==> config.mk <==
export PLATFORM = asap7
export DESIGN_NAME = fitness_countdown_timer
export DESIGN_NICKNAME = d
export VERILOG_FILES = /design/src/rtl/fitness_countdown_timer.sv
export SDC_FILE = /design/constraint.sdc
export NUM_CORES = 1
export LEC_CHECK = 0
export ABC_AREA = 1
export BUFFER_PORTS_ARGS = -buffer_cell BUFx2_ASAP7_75t_R
export CORE_UTILIZATION = 65
export CORNER = TC
export CTS_CLUSTER_DIAMETER = 20
export DETAILED_ROUTE_END_ITERATION = 7
export GPL_TIMING_DRIVEN = 1
export PLACE_DENSITY = 0.87
export RECOVER_POWER = 50
export SLEW_MARGIN = 20
export SYNTH_ARGS = -nofsm -noshare
export SYNTH_HDL_FRONTEND = slang
export SYNTH_SLANG_ARGS = --single-unit
==> constraint.sdc <==
# times in ps, capacitances in fF
create_clock -name clk -period 625 [get_ports clk]
set_clock_uncertainty 20 [all_clocks]
set_input_delay 156.25 -clock clk [delete_from_list [all_inputs] [get_ports clk]]
set_output_delay 156.25 -clock clk [all_outputs]
set_load 2 [all_outputs]
==> src/rtl/fitness_countdown_timer.sv <==
// MM:SS workout countdown with start/pause/stop control and an optional
// WORK/REST interval mode; counts one second every TICK_DIV clock cycles.
module fitness_countdown_timer #(
   parameter int TIME_W   = 8,
   parameter int TICK_DIV = 50000000,
   parameter int ROUND_W  = 4
) (
   input  logic               clk,
   input  logic               rst,
   input  logic [TIME_W-1:0]  load_min,
   input  logic [TIME_W-1:0]  rest_min,
   input  logic [ROUND_W-1:0] rounds,
   input  logic               interval,
   input  logic               start,
   input  logic               pause,
   input  logic               stop,
   output logic [TIME_W-1:0]  min_out,
   output logic [5:0]         sec_out,
   output logic [ROUND_W-1:0] round_out,
   output logic               phase_rest,
   output logic               running,
   output logic               done,
   output logic               alarm
);

   localparam int PW = $clog2(TICK_DIV);
   localparam logic [PW-1:0] TICK_LAST = PW'(TICK_DIV - 1);

   typedef enum logic [1:0] {S_IDLE, S_RUN, S_PAUSE, S_DONE} state_t;

   state_t               state;
   logic [PW-1:0]        presc;
   logic [TIME_W-1:0]    lat_load;
   logic [TIME_W-1:0]    lat_rest;
   logic                 lat_interval;
   logic [ROUND_W-1:0]   lat_rounds;

   logic tick;
   logic last_sec;
   logic final_phase;
   logic finishing;

   // Control inputs are plain levels sampled every cycle (no handshake):
   // stop beats pause beats start; pause acts as a toggle only in RUN/PAUSE.
   always_comb begin
      tick        = (presc == TICK_LAST);
      last_sec    = (min_out == '0) && (sec_out == 6'd1);
      final_phase = !lat_interval || (!phase_rest && (round_out == lat_rounds));
      finishing   = tick && last_sec && final_phase;
   end

   always_ff @(posedge clk or posedge rst) begin
      if (rst) begin
         state        <= S_IDLE;
         presc        <= '0;
         lat_load     <= '0;
         lat_rest     <= '0;
         lat_interval <= 1'b0;
         lat_rounds   <= '0;
         min_out      <= '0;
         sec_out      <= '0;
         round_out    <= '0;
         phase_rest   <= 1'b0;
         running      <= 1'b0;
         done         <= 1'b0;
         alarm        <= 1'b0;
      end else begin
         done <= 1'b0;
         if (stop) begin
            state      <= S_IDLE;
            presc      <= '0;
            min_out    <= '0;
            sec_out    <= '0;
            round_out  <= '0;
            phase_rest <= 1'b0;
            running    <= 1'b0;
            alarm      <= 1'b0;
         end else begin
            case (state)
               S_IDLE, S_DONE: begin
                  if (start && (load_min != '0)) begin
                     lat_load     <= load_min;
                     lat_rest     <= rest_min;
                     lat_interval <= interval;
                     lat_rounds   <= (rounds == '0) ? ROUND_W'(1) : rounds;
                     min_out      <= load_min;
                     sec_out      <= '0;
                     round_out    <= ROUND_W'(1);
                     phase_rest   <= 1'b0;
                     presc        <= '0;
                     running      <= 1'b1;
                     alarm        <= 1'b0;
                     state        <= S_RUN;
                  end
               end
               S_RUN: begin
                  if (tick) begin
                     presc <= '0;
                     // 00:01 -> 00:00 ends the phase; the next phase loads in the same cycle.
                     if (last_sec) begin
                        if (final_phase) begin
                           min_out <= '0;
                           sec_out <= '0;
                           running <= 1'b0;
                           done    <= 1'b1;
                           alarm   <= 1'b1;
                           state   <= S_DONE;
                        end else if (!phase_rest && (lat_rest != '0)) begin
                           min_out    <= lat_rest;
                           sec_out    <= '0;
                           phase_rest <= 1'b1;
                        end else begin
                           round_out  <= round_out + ROUND_W'(1);
                           min_out    <= lat_load;
                           sec_out    <= '0;
                           phase_rest <= 1'b0;
                        end
                     end else if (sec_out != '0) begin
                        sec_out <= sec_out - 6'd1;
                     end else begin
                        sec_out <= 6'd59;
                        min_out <= min_out - TIME_W'(1);
                     end
                  end else begin
                     presc <= presc + PW'(1);
                  end
                  if (pause && !finishing) begin
                     running <= 1'b0;
                     state   <= S_PAUSE;
                  end
               end
               S_PAUSE: begin
                  if (pause) begin
                     running <= 1'b1;
                     state   <= S_RUN;
                  end
               end
               default: state <= S_IDLE;
            endcase
         end
      end
   end

endmodule

==> results.sh <==
export IMPL_htree_levels=3
export IMPL_reg2reg_from="state[1]$_DFFE_PP0P_"
export IMPL_dieArea_sq_um=160
export IMPL_final_cell_mix="NOR2x1, INVx1, NAND2x1"
export IMPL_synthCells=575
export IMPL_fin_crit_ps=497
export IMPL_syn_cell_area_sq_um=73.5
export IMPL_min_to="presc[15]$_DFFE_PP0P_"
export IMPL_rsz0062_at_grt="no"
export IMPL_drc=0
export IMPL_hold_viol=0
export IMPL_outcome="complete, but fails checks"
export IMPL_clock_latency_ps=65
export IMPL_switchingPower_mw=0.201
export IMPL_post_route_period_util=0.795
export IMPL_multiInputGateArea_sq_um=41.6
export IMPL_cts_tree="done"
export IMPL_pwr_share_seq=0.327
export IMPL_antenna_cells=0
export IMPL_syn2layout_area_growth_pct=13.2
export IMPL_crit_path_end_kind="register"
export IMPL_nNetsFinal=719
export IMPL_utilization=0.746
export IMPL_via_count=5155
export IMPL_grt_remaining_overflow=0
export IMPL_core_rowCount=39
export IMPL_grt_pass1_vias=4826
export IMPL_cts_sinks=71
export IMPL_dp_hpwl_mm=1.06
export IMPL_regArea_sq_um=26.9
export IMPL_worstRegToRegCells=9
export IMPL_drt_m2_wl_microns=490
export IMPL_initial_core_util=0.659
export IMPL_drv_cap=0
export IMPL_routed_wl_mm=1.36
export IMPL_place_gp_congestion=0.573
export IMPL_grt_pass1_wl_mm=2.24
export IMPL_m4_wirelength_microns=153
export IMPL_clkPwrFrac=0.213
export IMPL_fp_dieH_microns=12.6
export IMPL_drt_pass1_iterations=5
export IMPL_setup_viol=0
export IMPL_clockBufferDepth=2
export IMPL_postCtsHoldBufs=0
export IMPL_avgSynthCellArea_sq_um=0.128
export IMPL_netSwitchingFraction=0.423
export IMPL_setup_tns_final_ps=0
export IMPL_wire_per_inst_microns=1.75
export IMPL_min_path_type="register to register"
export IMPL_synth_warnings=1
export IMPL_wl_m3_microns=675
export IMPL_via_per_inst=6.64
export IMPL_rr_endpoint="min_out[2]$_DFFE_PP0P_"
export IMPL_synth_cell_type_count=29
export IMPL_cts_buffers=9
export IMPL_yosys_area_top_type_share=0.366
export IMPL_clkSlewWorstSetupHoldPaths_ps=35
export IMPL_cts_resized=0
export IMPL_layout_commonest_cell="NOR2x1"
export IMPL_core_area_sq_um=111
export IMPL_port_buffers=47
export IMPL_cts_root_buffer="BUFx2"
export IMPL_max_slew_margin=-0.0892
export IMPL_p_leak_nw=55.3
export IMPL_ios=48
export IMPL_yosysSeqAreaShare=0.366
export IMPL_cp_max_fo=19
export IMPL_synth_area_top_cells="DFFASRHQNx1, NOR2x1, NAND2x1"
export IMPL_ant_nets=0
export IMPL_p_int_mw=0.275
export IMPL_fillCellCount=580
export IMPL_timing_reg2reg_setup_slack_ps=128
export IMPL_violations="slew limit"
export IMPL_finalMaxSlewViolations=41
export IMPL_start_kind="register"
export IMPL_combPwrFrac=0.460
export IMPL_initialDrtViolationCount=106
export IMPL_clock_fmax_mhz=2010
export IMPL_arrival_ps=523
export IMPL_track_usage=0.106
export IMPL_power_density_nw_per_um2=5730
export IMPL_grt_max_degree=43
export IMPL_vdd_drop_max_mv=2.75
export IMPL_synth_seq_cells=71
export IMPL_die_width_microns=12.6
export IMPL_path_class="register to register"
export IMPL_postCtsSetupBuffers=0
export IMPL_yosysTopAreaCell="DFFASRHQNx1"
export IMPL_required_ps=651
export IMPL_layout_drive_gt1_share=0.196
export IMPL_worst_pin_slew_ps=349
export IMPL_min_path_cells=1
export IMPL_worstHoldStart="presc[15]$_DFFE_PP0P_"
layer usage:
layer | up-vias | GRT usage | share of wire
M7 | - | 0 | 0
M6 | 0 | 0 | 0
M5 | 0 | 0.0341 | 0.028
M4 | 38 | 0.0229 | 0.11
M3 | 331 | 0.214 | 0.50
M2 | 2788 | 0.250 | 0.36
M1 | 1998 | - | -
stage by stage:
step,total power [mW],setup WS [ps],std cells,area (sq um),hold WS (ps)
after global placement,0.374,111,760,81.4,45.3
after global routing,0.494,110,776,83.2,46.5
after detailed placement,0.379,103,760,81.4,44.5
after floorplan,0.346,193,645,76.5,40.1
after CTS,0.478,170,776,83.4,43.8
final,0.477,128,776,83.2,44.8
synth_stat cells, drive strengths merged:
| library cell | count |
|---|---|
| OAI22 | 7 |
| DFFASRHQN | 71 |
| INV | 80 |
| TIEHI | 1 |
| AND2 | 36 |
| XNOR2 | 5 |
| OR2 | 1 |
| NOR3 | 2 |
| OA21 | 5 |
| AO32 | 4 |
| AO21 | 42 |
| OAI21 | 39 |
| AOI211 | 2 |
| AND4 | 3 |
| NOR2 | 93 |
| BUF | 15 |
| AOI21 | 32 |
| AND3 | 23 |
| XOR2 | 17 |
| NAND3 | 14 |
| AO22 | 2 |
| OR3 | 4 |
| NAND2 | 77 |
how the worst max path moves through the flow:
stage | endpoint | cells after the start | start
after CTS | min_out[6]$_DFFE_PP0P_ | 9 | state[1]$_DFFE_PP0P_
after global placement | phase_rest$_DFFE_PP0P_ | 8 | stop
after detailed placement | phase_rest$_DFFE_PP0P_ | 8 | stop
after global routing | min_out[6]$_DFFE_PP0P_ | 9 | state[1]$_DFFE_PP0P_
final | min_out[2]$_DFFE_PP0P_ | 9 | state[1]$_DFFE_PP0P_
after floorplan | min_out[4]$_DFFE_PP0P_ | 10 | stop
registers in the layout (all words and copies together) (netlist names):
| name | flops |
|---|---|
| round_out | 4 |
| phase_rest | 1 |
| done | 1 |
| lat_rest | 8 |
| lat_interval | 1 |
| state | 2 |
| lat_rounds | 4 |
| min_out | 8 |
| running | 1 |
| sec_out | 6 |
| lat_load | 8 |
| alarm | 1 |
| presc | 26 |
cell families after synthesis:
family,Yosys count,synth area share
simple gates,253,0.321
compound gates,133,0.198
buf+inv,95,0.0659
flops,71,0.366
xor+xnor,22,0.0480
other cells,1,0.000595
power by group through the flow:
| stage | registers (mW) | logic [mW] | clock network, mW |
|---|---|---|---|
| final | 0.156 | 0.219 | 0.101 |
| after global routing | 0.158 | 0.230 | 0.106 |
| after CTS | 0.156 | 0.220 | 0.102 |
| after detailed placement | 0.159 | 0.219 | 0 |
| after global placement | 0.159 | 0.216 | 0 |
| after floorplan | 0.156 | 0.190 | 0 |
worst max-delay path, stage by stage (launching register included):
cell and delay [ps]:
DFFASRHQNx1 74, INVx1 27, NOR2x1 33, NOR2x1 48, OAI21x1 32, OAI21x1 80
AOI21x1 34, NAND2x1 79, NOR2x1 31, AOI21x1 15
layout make-up:
cell class	instances	share of cell area
clock buffer	16	0.0237
multi-input combinational	408	0.499
tap	78	0.0273
tie	71	0.0373
inverter	80	0.0428
sequential	71	0.324
timing repair buffer	52	0.0459
(Power assumes the default switching activity.)
